===== config.mk =====
export PLATFORM = ihp-sg13g2
export DESIGN_NAME = png_stream_sched
export DESIGN_NICKNAME = d
export VERILOG_FILES = /design/src/rtl/png_stream_sched.sv
export SDC_FILE = /design/constraint.sdc
export NUM_CORES = 1
export LEC_CHECK = 0
export BUFFER_PORTS_ARGS = -buffer_cell sg13g2_buf_2
export CAP_MARGIN = 20
export CORE_ASPECT_RATIO = 1.2
export CORE_MARGIN = 20
export CORE_UTILIZATION = 45
export CTS_BUF_LIST = sg13g2_buf_4 sg13g2_buf_8
export CTS_CLUSTER_DIAMETER = 150
export DETAILED_ROUTE_END_ITERATION = 10
export PLACE_DENSITY = 0.75
export SYNTH_ARGS = -nofsm -noshare
export SYNTH_HDL_FRONTEND = slang
export SYNTH_SLANG_ARGS = --single-unit

===== constraint.sdc =====
create_clock -name clk -period 2.65 [get_ports clk]
set_clock_uncertainty 0.05 [all_clocks]
set_input_delay 0.6625 -clock clk [delete_from_list [all_inputs] [get_ports clk]]
set_output_delay 0.6625 -clock clk [all_outputs]
set_load 0.01 [all_outputs]

===== src/rtl/png_stream_sched.sv =====
// Shares one PNG decoder between N_SRC byte-stream sources, one whole file at a time.
// Tracks decoded pixels against the frame size and recovers stalled files via a watchdog.
module png_stream_sched #(
  parameter int          N_SRC   = 4,
  parameter int          SRC_W   = $clog2(N_SRC),
  parameter logic [31:0] TIMEOUT = 32'd65535
) (
  input  logic               clk,
  input  logic               rstn,
  input  logic [N_SRC-1:0]   s_ivalid,
  output logic [N_SRC-1:0]   s_iready,
  input  logic [8*N_SRC-1:0] s_ibyte,
  input  logic [N_SRC-1:0]   s_ilast,
  output logic               d_rst,
  output logic               d_ivalid,
  input  logic               d_iready,
  output logic [7:0]         d_ibyte,
  input  logic               d_newframe,
  input  logic [13:0]        d_width,
  input  logic [31:0]        d_height,
  input  logic               d_ovalid,
  output logic [SRC_W-1:0]   osrc,
  output logic               oframe_done,
  output logic               otimeout,
  output logic               busy
);

  typedef enum logic [2:0] {
    IDLE    = 3'd0,
    STREAM  = 3'd1,
    DRAIN   = 3'd2,
    RECOVER = 3'd3,
    FLUSH   = 3'd4
  } state_t;

  state_t           r_state;
  state_t           w_state_nxt;
  logic [SRC_W-1:0] r_gnt;
  logic [SRC_W-1:0] r_rr_ptr;
  logic             r_fdone;
  logic             r_lastseen;
  logic [13:0]      r_fw;
  logic [13:0]      r_col;
  logic [31:0]      r_fh;
  logic [31:0]      r_row;
  logic [31:0]      r_wdog;
  logic             r_frame_done;
  logic             r_timeout;
  logic [1:0]       r_rst_cnt;
  logic             r_rec_cnt;

  logic [SRC_W-1:0] w_idx;
  logic [SRC_W-1:0] w_sel;
  logic             w_any;
  logic             w_grant;
  logic [7:0]       w_src_byte;
  logic             w_track;
  logic             w_hs;
  logic             w_last_hs;
  logic             w_zero_frame;
  logic             w_col_end;
  logic             w_complete;
  logic             w_act;
  logic             w_wd_fire;

  // Round-robin search starting at r_rr_ptr, wrapping at N_SRC.
  always_comb begin
    w_any = 1'b0;
    w_sel = '0;
    w_idx = '0;
    for (int i = 0; i < N_SRC; i++) begin
      w_idx = SRC_W'((int'(r_rr_ptr) + i) % N_SRC);
      if (!w_any && s_ivalid[w_idx]) begin
        w_any = 1'b1;
        w_sel = w_idx;
      end
    end
  end

  // No grant while the decoder is still held in its post-reset window.
  assign w_grant      = w_any && (r_rst_cnt == 2'd0);
  assign w_src_byte   = s_ibyte[{r_gnt, 3'b000} +: 8];
  assign w_track      = (r_state == STREAM) || (r_state == DRAIN);
  assign w_hs         = (r_state == STREAM) && s_ivalid[r_gnt] && d_iready;
  assign w_last_hs    = w_hs && s_ilast[r_gnt];
  assign w_zero_frame = (d_width == 14'd0) || (d_height == 32'd0);
  assign w_col_end    = (r_col == r_fw - 14'd1);
  assign w_complete   = w_track && (d_newframe ? w_zero_frame
                        : (d_ovalid && w_col_end && (r_row == r_fh - 32'd1)));
  assign w_act        = w_hs || d_ovalid || d_newframe;
  assign w_wd_fire    = w_track && !w_act && (r_wdog == TIMEOUT - 32'd1);

  always_ff @(posedge clk or negedge rstn) begin
    if (!rstn) r_state <= IDLE;
    else       r_state <= w_state_nxt;
  end

  always_comb begin
    w_state_nxt = r_state;
    s_iready    = '0;
    d_ivalid    = 1'b0;
    d_ibyte     = 8'd0;
    case (r_state)
      IDLE: begin
        if (w_grant) w_state_nxt = STREAM;
      end
      STREAM: begin
        d_ivalid        = s_ivalid[r_gnt];
        d_ibyte         = w_src_byte;
        s_iready[r_gnt] = d_iready;
        if (w_wd_fire)      w_state_nxt = RECOVER;
        else if (w_last_hs) w_state_nxt = (r_fdone || w_complete) ? IDLE : DRAIN;
      end
      DRAIN: begin
        if (w_wd_fire)       w_state_nxt = RECOVER;
        else if (w_complete) w_state_nxt = IDLE;
      end
      RECOVER: begin
        if (r_rec_cnt) w_state_nxt = r_lastseen ? IDLE : FLUSH;
      end
      FLUSH: begin
        s_iready[r_gnt] = 1'b1;
        if (s_ivalid[r_gnt] && s_ilast[r_gnt]) w_state_nxt = IDLE;
      end
      default: w_state_nxt = IDLE;
    endcase
  end

  always_ff @(posedge clk or negedge rstn) begin
    if (!rstn) begin
      r_gnt        <= '0;
      r_rr_ptr     <= '0;
      r_fdone      <= 1'b0;
      r_lastseen   <= 1'b0;
      r_fw         <= 14'd0;
      r_fh         <= 32'd0;
      r_col        <= 14'd0;
      r_row        <= 32'd0;
      r_wdog       <= 32'd0;
      r_frame_done <= 1'b0;
      r_timeout    <= 1'b0;
      r_rst_cnt    <= 2'd2;
      r_rec_cnt    <= 1'b0;
    end else begin
      r_frame_done <= w_complete;
      r_timeout    <= w_wd_fire;
      r_rec_cnt    <= (r_state == RECOVER) && !r_rec_cnt;
      if (r_rst_cnt != 2'd0) r_rst_cnt <= r_rst_cnt - 2'd1;
      if (r_state == IDLE && w_grant) begin
        r_gnt      <= w_sel;
        r_rr_ptr   <= SRC_W'((int'(w_sel) + 1) % N_SRC);
        r_fdone    <= 1'b0;
        r_lastseen <= 1'b0;
        r_fw       <= 14'd0;
        r_fh       <= 32'd0;
        r_col      <= 14'd0;
        r_row      <= 32'd0;
        r_wdog     <= 32'd0;
      end
      if (w_track) begin
        if (d_newframe) begin
          r_fw  <= d_width;
          r_fh  <= d_height;
          r_col <= 14'd0;
          r_row <= 32'd0;
        end else if (d_ovalid) begin
          if (w_col_end) begin
            r_col <= 14'd0;
            r_row <= r_row + 32'd1;
          end else begin
            r_col <= r_col + 14'd1;
          end
        end
        if (w_complete) r_fdone <= 1'b1;
        if (w_last_hs)  r_lastseen <= 1'b1;
        r_wdog <= w_act ? 32'd0 : r_wdog + 32'd1;
      end
    end
  end

  assign d_rst       = (r_rst_cnt != 2'd0) || (r_state == RECOVER);
  assign osrc        = r_gnt;
  assign oframe_done = r_frame_done;
  assign otimeout    = r_timeout;
  assign busy        = (r_state != IDLE);

endmodule


**After elaboration in Yosys (flattened, before gate mapping)**

Cells that the tools add are included.

- $add $sub $neg: 10
- Multipliers: 0
- Divide/modulo/power cells: 0
- Magnitude comparators: 6
- Equality and inequality tests: 12
- Shift operators: 1
- Mux-type cells: 61
- Bitwise operators: 1
- Reductions and logical operators: 35

Operators by type and width:

| operator | count |
|---|---|
| 2-to-1 mux 32 bit | 11 |
| 2-to-1 mux 14 bit | 8 |
| adder 32 x 1 -> 32 bit, second input constant | 2 |
| == test 32 x 16 -> 1 bit, second input constant | 1 |
| == test 32 bit | 1 |
| logical NOT 32 bit | 1 |
| variable part select 32 x 6 -> 8 bit | 1 |
| subtractor 32 x 1 -> 32 bit, second input constant | 1 |
| 2-to-1 mux 3 bit | 8 |
| 2-to-1 mux 1 bit | 19 |
| logical AND 1 bit | 16 |
| less-than comparator 2 x 3 -> 1 bit, second input constant | 5 |
| one-hot mux 3 bit (5 select lines) | 1 |
| adder 14 x 1 -> 14 bit, second input constant | 1 |
| == test 14 bit | 1 |
| logical NOT 14 bit | 1 |
| subtractor 14 x 1 -> 14 bit, second input constant | 1 |
| binary-select mux 1 bit (select 2 bit) | 6 |
| 2-to-1 mux 2 bit | 5 |
| 2-to-1 mux 8 bit | 1 |
| one-hot mux 4 bit (2 select lines) | 1 |
| == test 3 x 2 -> 1 bit, second input constant | 2 |
| logical OR 1 bit | 6 |
| != test 2 bit, second input constant | 3 |
| 15 further kinds | 23 |

- Flip-flop bits (word level): 138
- Bits in latches: 0
- RAM bits: 0
- ROM bits: 0
- Input bits: 91
- Output and inout bits: 19
- Logic and storage cells: 140
- Memories kept: 0

**Longest topological paths before layout**

Gate-level depths: netlist of run 1.

- Depth after elaboration: 19
- Depth in mapped cells: 12
- Depth with buffers taken out: 8

**Least setup slack after synthesis of run 1**

OpenSTA, ideal clock, no wires.

- Path type: input -> register
- Start: input s_ivalid[3]
- End: register r_wdog[31]
- Setup time: 0.120 ns
- Data arrival time: 1.855 ns
- Required time: 2.480 ns
- Setup slack: 0.625 ns
- Stages on the path: 10
- Buffers on the path: 2
- Cells stage by stage: buf_1 nor4_1 nand3b_1 buf_4 a21oi_2 nand4_1 nor4_2 nand4_1 xor2_1 nor2_2

- Cells in the longest elaborated chain, start to end: 15
- Elaborated cells between the ends (all ways): 29
- Those cells by class: mux (16); reduce/logical (13)

Ends and longest elaborated chain:

| item | line | text |
|---|---|---|
| from (decl) | 10 | `input logic [N_SRC-1:0] s_ivalid,` |
| binary-select mux 1 bit (select 2 bit) | 73 | `if (!w_any && s_ivalid[w_idx]) begin` |
| 2-to-1 mux 1 bit (not written as such) | 73 |  |
| 2-to-1 mux 1 bit | 73 |  |
| logical NOT 1 bit | 73 |  |
| logical AND 1 bit | 73 |  |
| 2-to-1 mux 1 bit | 73 |  |
| logical NOT 1 bit | 73 |  |
| logical AND 1 bit | 73 |  |
| 2-to-1 mux 1 bit | 73 |  |
| logical NOT 1 bit | 73 |  |
| logical AND 1 bit | 73 |  |
| 2-to-1 mux 1 bit | 73 |  |
| logical AND 1 bit | 81 | `assign w_grant = w_any && (r_rst_cnt == 2'd0);` |
| logical AND 1 bit | 149 | `if (r_state == IDLE && w_grant) begin` |
| nonzero test 2 bit (no line) | n/a |  |
| to (signal assigned) | 176 | `r_wdog <= w_act ? 32'd0 : r_wdog + 32'd1;` |
| to (decl) | 46 | `logic [31:0] r_wdog;` |

Parallel ways exist; a longest one is shown, timed or not. The select of a mux whose other input is x is not followed.
A chain may end at the register's enable or synchronous reset.

**Final worst setup path of run 1**

- Start: register r_fw[0]
- End: register r_row[21]

- Cells in the longest elaborated chain, start to end: 6

Ends and longest elaborated chain:

| item | line | text |
|---|---|---|
| from (decl) | 42 | `logic [13:0] r_fw;` |
| from (signal assigned) | 162 | `r_fw <= d_width;` |
| subtractor 14 x 1 -> 14 bit | 87 | `assign w_col_end = (r_col == r_fw - 14'd1);` |
| == test 14 bit | 87 |  |
| 2-to-1 mux 32 bit | 167 | `if (w_col_end) begin` |
| 2-to-1 mux 32 bit | 166 | `end else if (d_ovalid) begin` |
| 2-to-1 mux 32 bit | 161 | `if (d_newframe) begin` |
| 2-to-1 mux 32 bit | 160 | `if (w_track) begin` |
| to (signal assigned) | 169 | `r_row <= r_row + 32'd1;` |
| to (decl) | 45 | `logic [31:0] r_row;` |

No other way between the ends.

==> reports/results.tsv, run 1 <==
stage	metric	value	unit
detailed_routing	via/cell ratio	6.640	
setup_path	CP max-delay cell	nand4_1	
grt	largest net degree at the start of global routing	17	
grt	GR Util Metal3	0.1171	
place	placed instance area	17250	µm²
final_layout	most frequent cells in the layout	dfrbpq_1, buf_2, inv_1	
logic_synthesis	top cell type's share of synthesized area	0.4084	
floorplanning	die footprint	53800	µm²
sta	worst slew pin tran	0.4303	ns
clocking	# hold bufs at CTS	0	
run_status	failing checks	max-fanout violations	
logic_synthesis	Post-synth top flop	dfrbpq_1	
floorplanning	initial core utilization	0.4642	
sta	final hold vios	0	
run_status	status	complete, but fails checks	
grt	vias in the first global route	8194	
place	gpl congestion	0.5217	
setup_path	Arr. time, crit path	2.36	ns
setup_path	worst r2r path cells	9	
logic_synthesis	Seq/Total Area, Yosys	0.4084	
grt	gr usage total	0.08349	
sta	Hold WS	0.2101	ns
floorplanning	Chip Width	215.1	µm
sta	Final Cycle Share	0.8462	
detailed_routing	post-route ant nets	0	
power_and_ir_drop	pwr dens	448.3	nW/µm²
logic_synthesis	Yosys Warn Count	1	
logic_synthesis	Mapped Nets	1197	
detailed_routing	routed length per placed instance	26.65	µm
sta	pins over their fanout limit	1	
power_and_ir_drop	Power, Total	8.278	mW
clocking	CTS tree	built	
setup_path	critical-path cell list	or4_1 -> nor4_1 -> mux2_1 -> nor4_2 -> nand4_1 -> buf_1 -> nor3_1 -> a221oi_1 -> o21ai_1	
setup_path	Req. time, crit path	2.77	ns
detailed_routing	Initial DRT Pass Iterations	4	
final_layout	Synth-to-Final Area Change	11.53	%
place	DP HPWL	26300	µm
sta	fin crit period	2.242	ns
clocking	post-CTS resize count	0	
logic_synthesis	#FFs+latches synth	138	
detailed_routing	drt drc	0	
clocking	# H-tree levels	5	
logic_synthesis	Area contributors post-synth	dfrbpq_1, o21ai_1, a22oi_1	
grt	Metal2 Usage GRT	0.2257	
run	max cap viols	0	
detailed_routing	Routed WL	33580	µm
logic_synthesis	Unique masters post-synth	35	
setup_path	critical path fanouts, max	7	
power_and_ir_drop	worst vdd ir	12.62	mV
worst_hold_path	hold path depth	1	
clocking	Root Buffer	buf_8	
detailed_routing	Vias	8367	
final_layout	fillcell total	2060	
floorplanning	Core Box Area	35660	µm²
setup_path	CP startpoint kind	flip-flop	
final_layout	nets	1343	
floorplanning	Top Ports	110	
logic_synthesis	Mean Syn Cell Area	14.97	µm²
grt	grt peak-use layer	Metal2	
sta	Slew Limit Fails	0	
logic_synthesis	Syn Std Cell Area	16550	µm²
logic_synthesis	Post-Synthesis Cells	1106	
floorplanning	Tapcells	0	
sta	FMAX	445.9	MHz
sta	unrepaired setup endpoints after global routing	false	
sta	worst rel slew slack	0.8284	
setup_path	slowest stage delay, CP	0.43	ns
clocking	clock sinks	138	
grt	Metal4 global-route usage	0.003036	
sta	Fin Setup TNS	0	ns
detailed_routing	Starting DRT DRC Count	515	
final_layout	Inserted Diodes	0	
worst_hold_path	Hold Crit Class	flip-flop to flip-flop	
grt	initial antenna violation count	0	
final_layout	most common cell after layout, fill and taps aside	dfrbpq_1	
clocking	clock slew at reported path FFs	0.02	ns
floorplanning	row cnt	54	
setup_path	Crit Path Class	flip-flop to flip-flop	
setup_path	Crit. End Element	flip-flop	
logic_synthesis	cell taking the most area after synthesis	dfrbpq_1	
floorplanning	die height	250.1	µm
clocking	CTS Buf Count	49	
clocking	clock latency at the later pin of the worst-skew pair	0.30	ns
clocking	postcts setup bufs	0	
final_layout	share of cells above drive strength 1	0.1444	
clocking	Clock Tree Buf Depth	3	
grt	first-pass GRT wire length	53180	µm
place	number of port buffers	109	
sta	worst setup margin	0.4075	ns
power_and_ir_drop	leakage	1164	nW
grt	GRT overflow	0	
final_layout	fin area	18460	µm²
place	Post-Place Setup Slack	0.3480	ns
sta	final setup vio count	0	
[stage by stage]
stage | cells | util
after CTS | 1260 | 0.5177
after floorplan | 1106 | -
final | 1260 | 0.5177
after global placement | 1201 | 0.4838
after detailed placement | 1201 | 0.4838
after global routing | 1260 | 0.5177
[worst max-delay path: cells and delay by family, from the launching register on]
kind                   cells  cell delay, ns
AO/OA/AOI/OAI              2            0.19
buffers and inverters      1            0.24
flip-flops                 1            0.24
multiplexers               1            0.22
AND/OR/NAND/NOR            5            1.16
[where the power goes]
group          total, mW  switching [mW]  internal, mW
combinational       2.55            1.50          1.05
clock               2.05           0.685          1.36
sequential          3.68           0.331          3.35
[final timing paths]
path / to / slack [ns] / startpoint
worst max-delay path: r_row[21] / 0.41 / r_fw[0]
worst min-delay path: r_rst_cnt[0] / 0.21 / r_rst_cnt[1]
worst max register to register: r_row[21] / 0.41 / r_fw[0]
worst min register to register: r_rst_cnt[0] / 0.21 / r_rst_cnt[1]
max in group asynchronous: r_row[22] / 1.31 / rstn
min in group asynchronous: r_rr_ptr[0] / 0.59 / rstn
[synthesized netlist by cell type, types with 17 or more instances]
library cell and number:
a21oi_1 42, a22oi_1 64, and2_1 33, buf_1 78, buf_4 17, dfrbpq_1 138, inv_1 85, mux2_1 18
nand2_1 83, nand2b_1 18, nand3_1 39, nand4_1 28, nor2_1 70, nor2b_1 27, nor3_1 49, nor4_1 33
o21ai_1 78, xnor2_1 44, xor2_1 30
[layer usage]
layer	vias to the layer above	wire length, µm	part of all wire
Metal1	4278	-	-
Metal2	3844	19040	0.57
Metal3	243	13030	0.39
Metal4	2	1498	0.045
Metal5	-	6	0.00018
[cells by family (layout without fill, tap and decap cells)]
| family | count (synthesis) | after routing | synth area share |
|---|---|---|---|
| compound gates | 210 | 210 | 0.1292 |
| flops | 138 | 138 | 0.4084 |
| simple gates | 462 | 462 | 0.2674 |
| xor+xnor | 74 | 74 | 0.06489 |
| buf+inv | 194 | 348 | 0.08736 |
| mux | 28 | 28 | 0.04275 |
[flip-flops by register name (all words and copies together), names as in the netlist, 2 cells and up]
| name | flops |
|---|---|
| r_rst_cnt | 2 |
| r_fw | 14 |
| osrc | 2 |
| r_fh | 32 |
| r_rr_ptr | 2 |
| r_row | 32 |
| r_state | 3 |
| r_col | 14 |
| r_wdog | 32 |
[layout make-up]
type,instances,area [µm²],share of cell area
Clock buffer,49,1156,0.06260
Clock inverter,10,54.43,0.002948
Inverter,85,462.7,0.02506
Multi-Input combinational cell,774,8348,0.4521
Sequential cell,138,6760,0.3662
Timing Repair Buffer,204,1682,0.09110
No activity file was read; power rests on OpenSTA's default activity.
==> run 2, diff against run 1 <==
PLACE_DENSITY = 0.77   (was 0.75)
clock period = 1.8 ns   (was 2.65 ns; I/O delays follow)
==> run 2 against run 1 <==
  * Non-clock buffer count up 141
  * Clock power up 47%
  * Cell area up 10%
  * Worst hold slack worse by 0.0082 ns
  * Cell count up 11%
  * Register-to-register slack worse by 0.48 ns
  * The run ends with max-fanout violations, negative setup slack unresolved
  * Sequential cell count unchanged
  * Clock-buffer cell count unchanged
  * First-iteration DRC count down 3.7%
  * Sequential share of layout area down 3.3 points
  * Combinational power up 89%
==> reports/results.tsv, run 2 (synthesis results as in run 1) <==
stage	metric	value	unit
detailed_routing	Initial DRT Pass Iterations	5	
detailed_routing	Metal4 wire length	2785	µm
sta	worst setup margin	-0.07658	ns
final_layout	share of cells above drive strength 1	0.2120	
grt	GRT overflow	0	
sta	final setup vio count	17	
sta	Hold WS	0.2019	ns
setup_path	worst r2r path cells	13	
power_and_ir_drop	P_int	9.076	mW
power_and_ir_drop	Net Switching	4.038	mW
clocking	# H-tree levels	5	
floorplanning	row cnt	54	
place	placed instance area	18290	µm²
setup_path	R2R Setup Slk	-0.08	ns
power_and_ir_drop	leakage	1086	nW
final_layout	area taken by multi-input logic gates	8635	µm²
run_status	failing checks	max-fanout violations, negative setup slack	
sta	worst slew pin tran	0.2856	ns
floorplanning	initial core utilization	0.4642	
sta	pins over their fanout limit	1	
final_layout	Inserted Diodes	0	
grt	gr usage total	0.08869	
power_and_ir_drop	Logic pwr share	0.367	
setup_path	reg2reg end	r_row[8]	
floorplanning	Tapcells	0	
detailed_routing	Starting DRT DRC Count	496	
place	DP HPWL	27940	µm
power_and_ir_drop	pwr dens	645.1	nW/µm²
run	max cap viols	0	
sta	Fin Setup TNS	-0.4867	ns
detailed_routing	Vias	9117	
setup_path	Crit. End Element	flip-flop	
grt	initial antenna violation count	0	
worst_hold_path	hold endpoint	r_rst_cnt[0]	
clocking	Clock Tree Buf Depth	3	
power_and_ir_drop	worst vdd ir	18.54	mV
final_layout	Synth-to-Final Area Change	22.80	%
floorplanning	Chip Width	215.1	µm
setup_path	CP startpoint kind	flip-flop	
grt	first-pass GRT wire length	56090	µm
setup_path	critical path fanouts, max	7	
floorplanning	Top Ports	110	
setup_path	slowest stage delay, CP	0.19	ns
clocking	clock slew at reported path FFs	0.03	ns
setup_path	critical-path cell list	buf_1 -> or4_1 -> buf_1 -> nor4_2 -> a22oi_1 -> nor4_2 -> buf_2 -> nand4_1 -> buf_4 -> buf_8 -> nor3_2 -> a221oi_1 -> o21ai_1	
setup_path	CP max-delay cell	or4_1	
worst_hold_path	hold path depth	1	
sta	Final Cycle Share	1.043	
sta	final hold vios	0	
power_and_ir_drop	clock group share of total power	0.231	
clocking	CTS tree	built	
setup_path	Req. time, crit path	1.91	ns
setup_path	total stage count of the critical path	13	
sta	unrepaired setup endpoints after global routing	true	
final_layout	Post-Route Utilization	0.5700	
floorplanning	die height	250.1	µm
detailed_routing	routed length per placed instance	26.41	µm
final_layout	fillcell total	1907	
setup_path	Buffers & Inverters on Critical Path	5	
final_layout	most frequent cells in the layout	buf_1, buf_2, dfrbpq_1	
place	placed insts	1314	
final_layout	biggest regs	r_fh: 32 flops, r_row: 32 flops, r_wdog: 32 flops	
sta	Slew Limit Fails	0	
power_and_ir_drop	Flop pwr share	0.402	
detailed_routing	routed length on Metal2	20050	µm
final_layout	nets	1484	
setup_path	Arr. time, crit path	1.98	ns
grt	largest net degree at the start of global routing	17	
setup_path	Reg2Reg Launch Point	r_fw[3]	
floorplanning	Core Box Area	35660	µm²
sta	FMAX	532.9	MHz
worst_hold_path	min-delay src	r_rst_cnt[1]	
power_and_ir_drop	Power, Total	13.11	mW
detailed_routing	drt drc	0	
detailed_routing	Routed WL	37010	µm
detailed_routing	post-route ant nets	0	
clocking	clock sinks	138	
final_layout	Storage cell area	6766	µm²
floorplanning	die footprint	53800	µm²
clocking	# hold bufs at CTS	0	
sta	fin crit period	1.877	ns
final_layout	Final Instance Count excl. Fillers	1401	
run_status	status	complete, but fails checks	
place	number of port buffers	109	
final_layout	fin area	20330	µm²
grt	vias in the first global route	8643	
setup_path	Crit Path Class	flip-flop to flip-flop	
final_layout	most common cell after layout, fill and taps aside	buf_1	
setup_path	Top Family by Delay on Critical Path	simple AND/OR/NAND/NOR gates	
clocking	CTS Buf Count	49	
place	Post-Place Setup Slack	-0.1149	ns
worst_hold_path	Hold Crit Class	flip-flop to flip-flop	
detailed_routing	via/cell ratio	6.507	
power_and_ir_drop	Sw Ratio	0.3079	
clocking	Root Buffer	buf_8	
clocking	clock latency at the later pin of the worst-skew pair	0.31	ns
detailed_routing	wire length on Metal3	14140	µm
place	gpl congestion	0.5673	
sta	worst rel slew slack	0.8861	
==> run 2: cell count changes in the layout (fill, tap and decap cells not counted), moves of 3 or more <==
cell / before / now
and4_1: 12 / 9
nor3_2: 5 / 15
a21oi_2: 2 / 19
buf_8: 49 / 73
buf_4: 0 / 8
dfrbpq_1: 138 / 135
buf_2: 111 / 145
and4_2: 0 / 3
nor4_2: 10 / 19
dfrbpq_2: 0 / 3
nor4_1: 33 / 24
a21oi_1: 42 / 25
buf_1: 93 / 167
nor3_1: 49 / 39
==> run 2: worst max-delay path by stage <==
stage	startpoint	end	slack (ns)
2_1_floorplan	s_ivalid[3]	r_wdog[31]	0.006
6_report	r_fw[3]	r_row[8]	-0.08
5_1_grt	r_fw[3]	r_row[8]	-0.17
3_3_place_gp	r_fh[1]	r_fdone	-0.04
3_5_place_dp	r_fw[0]	r_col[11]	-0.11
4_1_cts	r_fw[1]	r_row[2]	-0.01
==> run 2: layer usage <==
metal,share of wire,track usage,vias up
Metal2,0.54,0.2375,4167
Metal4,0.075,0.006646,4
Metal1,-,-,4545
Metal5,0.00084,0,-
Metal3,0.38,0.1234,401
==> run 2: power by group through the flow <==
stage               Sequential (mW)  Combinational (mW)  Clock [mW]
finish                         5.27                4.82        3.02
detailed placement             5.28                4.40           0
floorplan                      5.14                3.05           0
global placement               5.26                4.29           0
CTS                            5.25                4.52        3.04
global route                   5.32                5.25        3.20
==> run 2: cell type report <==
| type | count | share of cell area |
|---|---|---|
| clock buffers | 49 | 0.05685 |
| clock inverters | 10 | 0.002678 |
| inverters | 85 | 0.02276 |
| multi-input cells | 774 | 0.4248 |
| flip-flops and latches | 138 | 0.3328 |
| repair buffers | 345 | 0.1601 |
==> run 2: what timing repair did <==
| action | in CTS | in global routing |
|---|---|---|
| pin swaps | 11 | 69 |
| gates resized for setup | 15 | 66 |
| setup buffers | 9 | 20 |
| setup endpoints to repair | 45 | 60 |
==> run 3, diff against run 2 <==
clock period = 1.7 ns   (was 1.8 ns; I/O delays follow)
==> run 3 against run 2 <==
  * The flow still finishes with violations (max-fanout violations, negative setup slack)
  * Highest routed layer is now Metal4
  * Global-route usage is 0.069 points higher
  * Fmax is 3.2% higher
  * Cell count increased by 3.1%
  * Via count down 0.42%
  * Critical endpoint unchanged
  * Sequential share of layout area decreased by 0.32 points
  * First-iteration DRC count grew 30%
  * Register-to-register slack worse by 0.04 ns
  * Utilization up 0.65 points
  * Sequential cell count stayed put
==> reports/results.tsv, run 3 (synthesis results as in run 1) <==
stage	metric	value	unit
setup_path	Crit Path Class	flip-flop to flip-flop	
place	number of port buffers	109	
power_and_ir_drop	Power, Total	14.12	mW
setup_path	critical path launch point	r_fw[1]	
final_layout	share of cells above drive strength 1	0.2118	
floorplanning	Tapcells	0	
sta	pins over their fanout limit	1	
clocking	CTS Buf Count	49	
floorplanning	die height	250.1	µm
setup_path	slowest stage delay, CP	0.27	ns
power_and_ir_drop	pwr dens	686.6	nW/µm²
power_and_ir_drop	P_int	9.827	mW
grt	largest net degree at the start of global routing	17	
final_layout	Synth-to-Final Area Change	24.20	%
final_layout	most frequent cells in the layout	buf_1, buf_2, dfrbpq_1	
clocking	clock sinks	138	
worst_hold_path	Hold Crit Class	flip-flop to flip-flop	
floorplanning	Chip Width	215.1	µm
setup_path	CP max-delay cell	and4_2	
detailed_routing	routed length per placed instance	24.77	µm
power_and_ir_drop	leakage	1081	nW
setup_path	Reg2Reg Launch Point	r_fw[1]	
place	DP HPWL	27590	µm
clocking	Clock Tree Buf Depth	3	
power_and_ir_drop	worst vdd ir	20.21	mV
sta	Final Cycle Share	1.069	
setup_path	Req. time, crit path	1.82	ns
clocking	clock slew at reported path FFs	0.03	ns
final_layout	biggest regs	r_fh: 32 flops, r_row: 32 flops, r_wdog: 32 flops	
sta	worst setup margin	-0.1180	ns
sta	FMAX	550.1	MHz
power_and_ir_drop	Logic pwr share	0.379	
detailed_routing	Vias	9079	
grt	vias in the first global route	8803	
clocking	CTS tree	built	
sta	fin crit period	1.818	ns
floorplanning	initial core utilization	0.4642	
floorplanning	Top Ports	110	
sta	Hold WS	0.2130	ns
power_and_ir_drop	Net Switching	4.288	mW
final_layout	Inserted Diodes	0	
run_status	failing checks	max-fanout violations, negative setup slack	
grt	initial antenna violation count	0	
setup_path	Worst Setup EP	r_row[8]	
grt	GRT overflow	0	
setup_path	reg2reg end	r_row[8]	
setup_path	CP startpoint kind	flip-flop	
detailed_routing	Initial DRT Pass Iterations	5	
run	max cap viols	0	
power_and_ir_drop	Flop pwr share	0.393	
detailed_routing	DR top layer	Metal4	
detailed_routing	wire length on Metal3	14340	µm
grt	first-pass GRT wire length	56700	µm
floorplanning	row cnt	54	
detailed_routing	Routed WL	35800	µm
setup_path	most used cell, CP	buf_1	
detailed_routing	Starting DRT DRC Count	646	
final_layout	nets	1528	
sta	final setup vio count	46	
setup_path	Crit. End Element	flip-flop	
floorplanning	Core Box Area	35660	µm²
clocking	clock latency at the later pin of the worst-skew pair	0.31	ns
sta	unrepaired setup endpoints after global routing	true	
place	gpl congestion	0.5990	
sta	worst rel slew slack	0.8927	
detailed_routing	via/cell ratio	6.283	
setup_path	critical path fanouts, max	4	
detailed_routing	post-route ant nets	0	
setup_path	critical-path cell list	or4_1 -> nor4_1 -> a22oi_1 -> nor4_2 -> and4_2 -> nor2_2 -> buf_1 -> buf_1 -> a221oi_1 -> o21ai_1	
sta	final hold vios	0	
detailed_routing	routed length on Metal2	19520	µm
clocking	# H-tree levels	5	
clocking	# hold bufs at CTS	0	
clocking	Root Buffer	buf_8	
setup_path	worst r2r path cells	10	
sta	Slew Limit Fails	0	
final_layout	most common cell after layout, fill and taps aside	buf_1	
floorplanning	die footprint	53800	µm²
final_layout	Post-Route Utilization	0.5765	
power_and_ir_drop	clock group share of total power	0.227	
detailed_routing	drt drc	0	
detailed_routing	Metal4 wire length	1939	µm
run_status	status	complete, but fails checks	
power_and_ir_drop	Sw Ratio	0.3038	
setup_path	R2R Setup Slk	-0.12	ns
grt	gr usage total	0.08938	
setup_path	Arr. time, crit path	1.94	ns
sta	worst slew pin tran	0.2690	ns
-- run 3: cell count changes in the layout (fill, tap and decap cells not counted), moves of 3 or more --
| cell | change |
|---|---|
| buf_1 | +45 |
| buf_8 | -9 |
| dfrbpq_1 | -6 |
| dfrbpq_2 | +6 |
| buf_2 | +4 |
| buf_4 | +4 |
| nor2_1 | -3 |
| nor2_2 | +3 |
-- run 3: metal layers --
| metal | track usage | vias to the layer above |
|---|---|---|
| Metal5 | 0 | - |
| Metal4 | 0.004677 | 0 |
| Metal3 | 0.1297 | 325 |
| Metal2 | 0.2347 | 4111 |
| Metal1 | - | 4643 |
-- run 3: cell type report --
class	count	area, µm²
clock inverters	10	54.43
inverters	85	464.5
multi-input cells	774	8646
clock buffers	49	1156
fillers	1860	15100
flip-flops and latches	138	6777
repair buffers	389	3464
-- run 3: power groups by stage --
stage          clock [mW]  combinational, mW  sequential, mW
2_1_floorplan           0               3.24            5.44
3_3_place_gp            0               4.85            5.54
3_5_place_dp            0               4.98            5.56
4_1_cts              3.22               5.18            5.53
5_1_grt              3.39               5.87            5.60
6_report             3.21               5.35            5.55
-- run 3: repair_timing --
item                       in CTS  in global routing
setup buffers                  18                 16
setup endpoints to repair      55                 81
resized for setup              53                 29
pin swaps                      52                 28
-- run 3: how the worst min path moves through the flow --
stage | from | end | slack [ns] | cells after the start
2_1_floorplan | r_rst_cnt[1] | r_rst_cnt[0] | 0.18 | 1
3_3_place_gp | r_rst_cnt[1] | r_rst_cnt[0] | 0.19 | 1
3_5_place_dp | r_rst_cnt[1] | r_rst_cnt[0] | 0.20 | 1
4_1_cts | r_rst_cnt[1] | r_rst_cnt[0] | 0.22 | 1
5_1_grt | r_rst_cnt[1] | r_rst_cnt[0] | 0.24 | 1
6_report | r_rst_cnt[1] | r_rst_cnt[0] | 0.21 | 1
-- run 3: through the flow --
step                instance area (µm²)  cells  setup WS [ns]  setup TNS, ns
global placement                  18670   1355        -0.1330         -1.726
detailed placement                18670   1355        -0.1290         -3.662
finish                            20560   1445        -0.1180         -2.729
CTS                               20320   1431       -0.08066         -1.730
floorplan                         16610   1106       -0.03244       -0.03244
global route                      20560   1445        -0.2232         -7.065
-- run 3: worst max-delay path: cells and delay by family, from the launching register on --
family          cells  cell delay, ns
buf+inv             2            0.14
compound gates      3            0.37
flops               1            0.18
simple gates        5            0.94
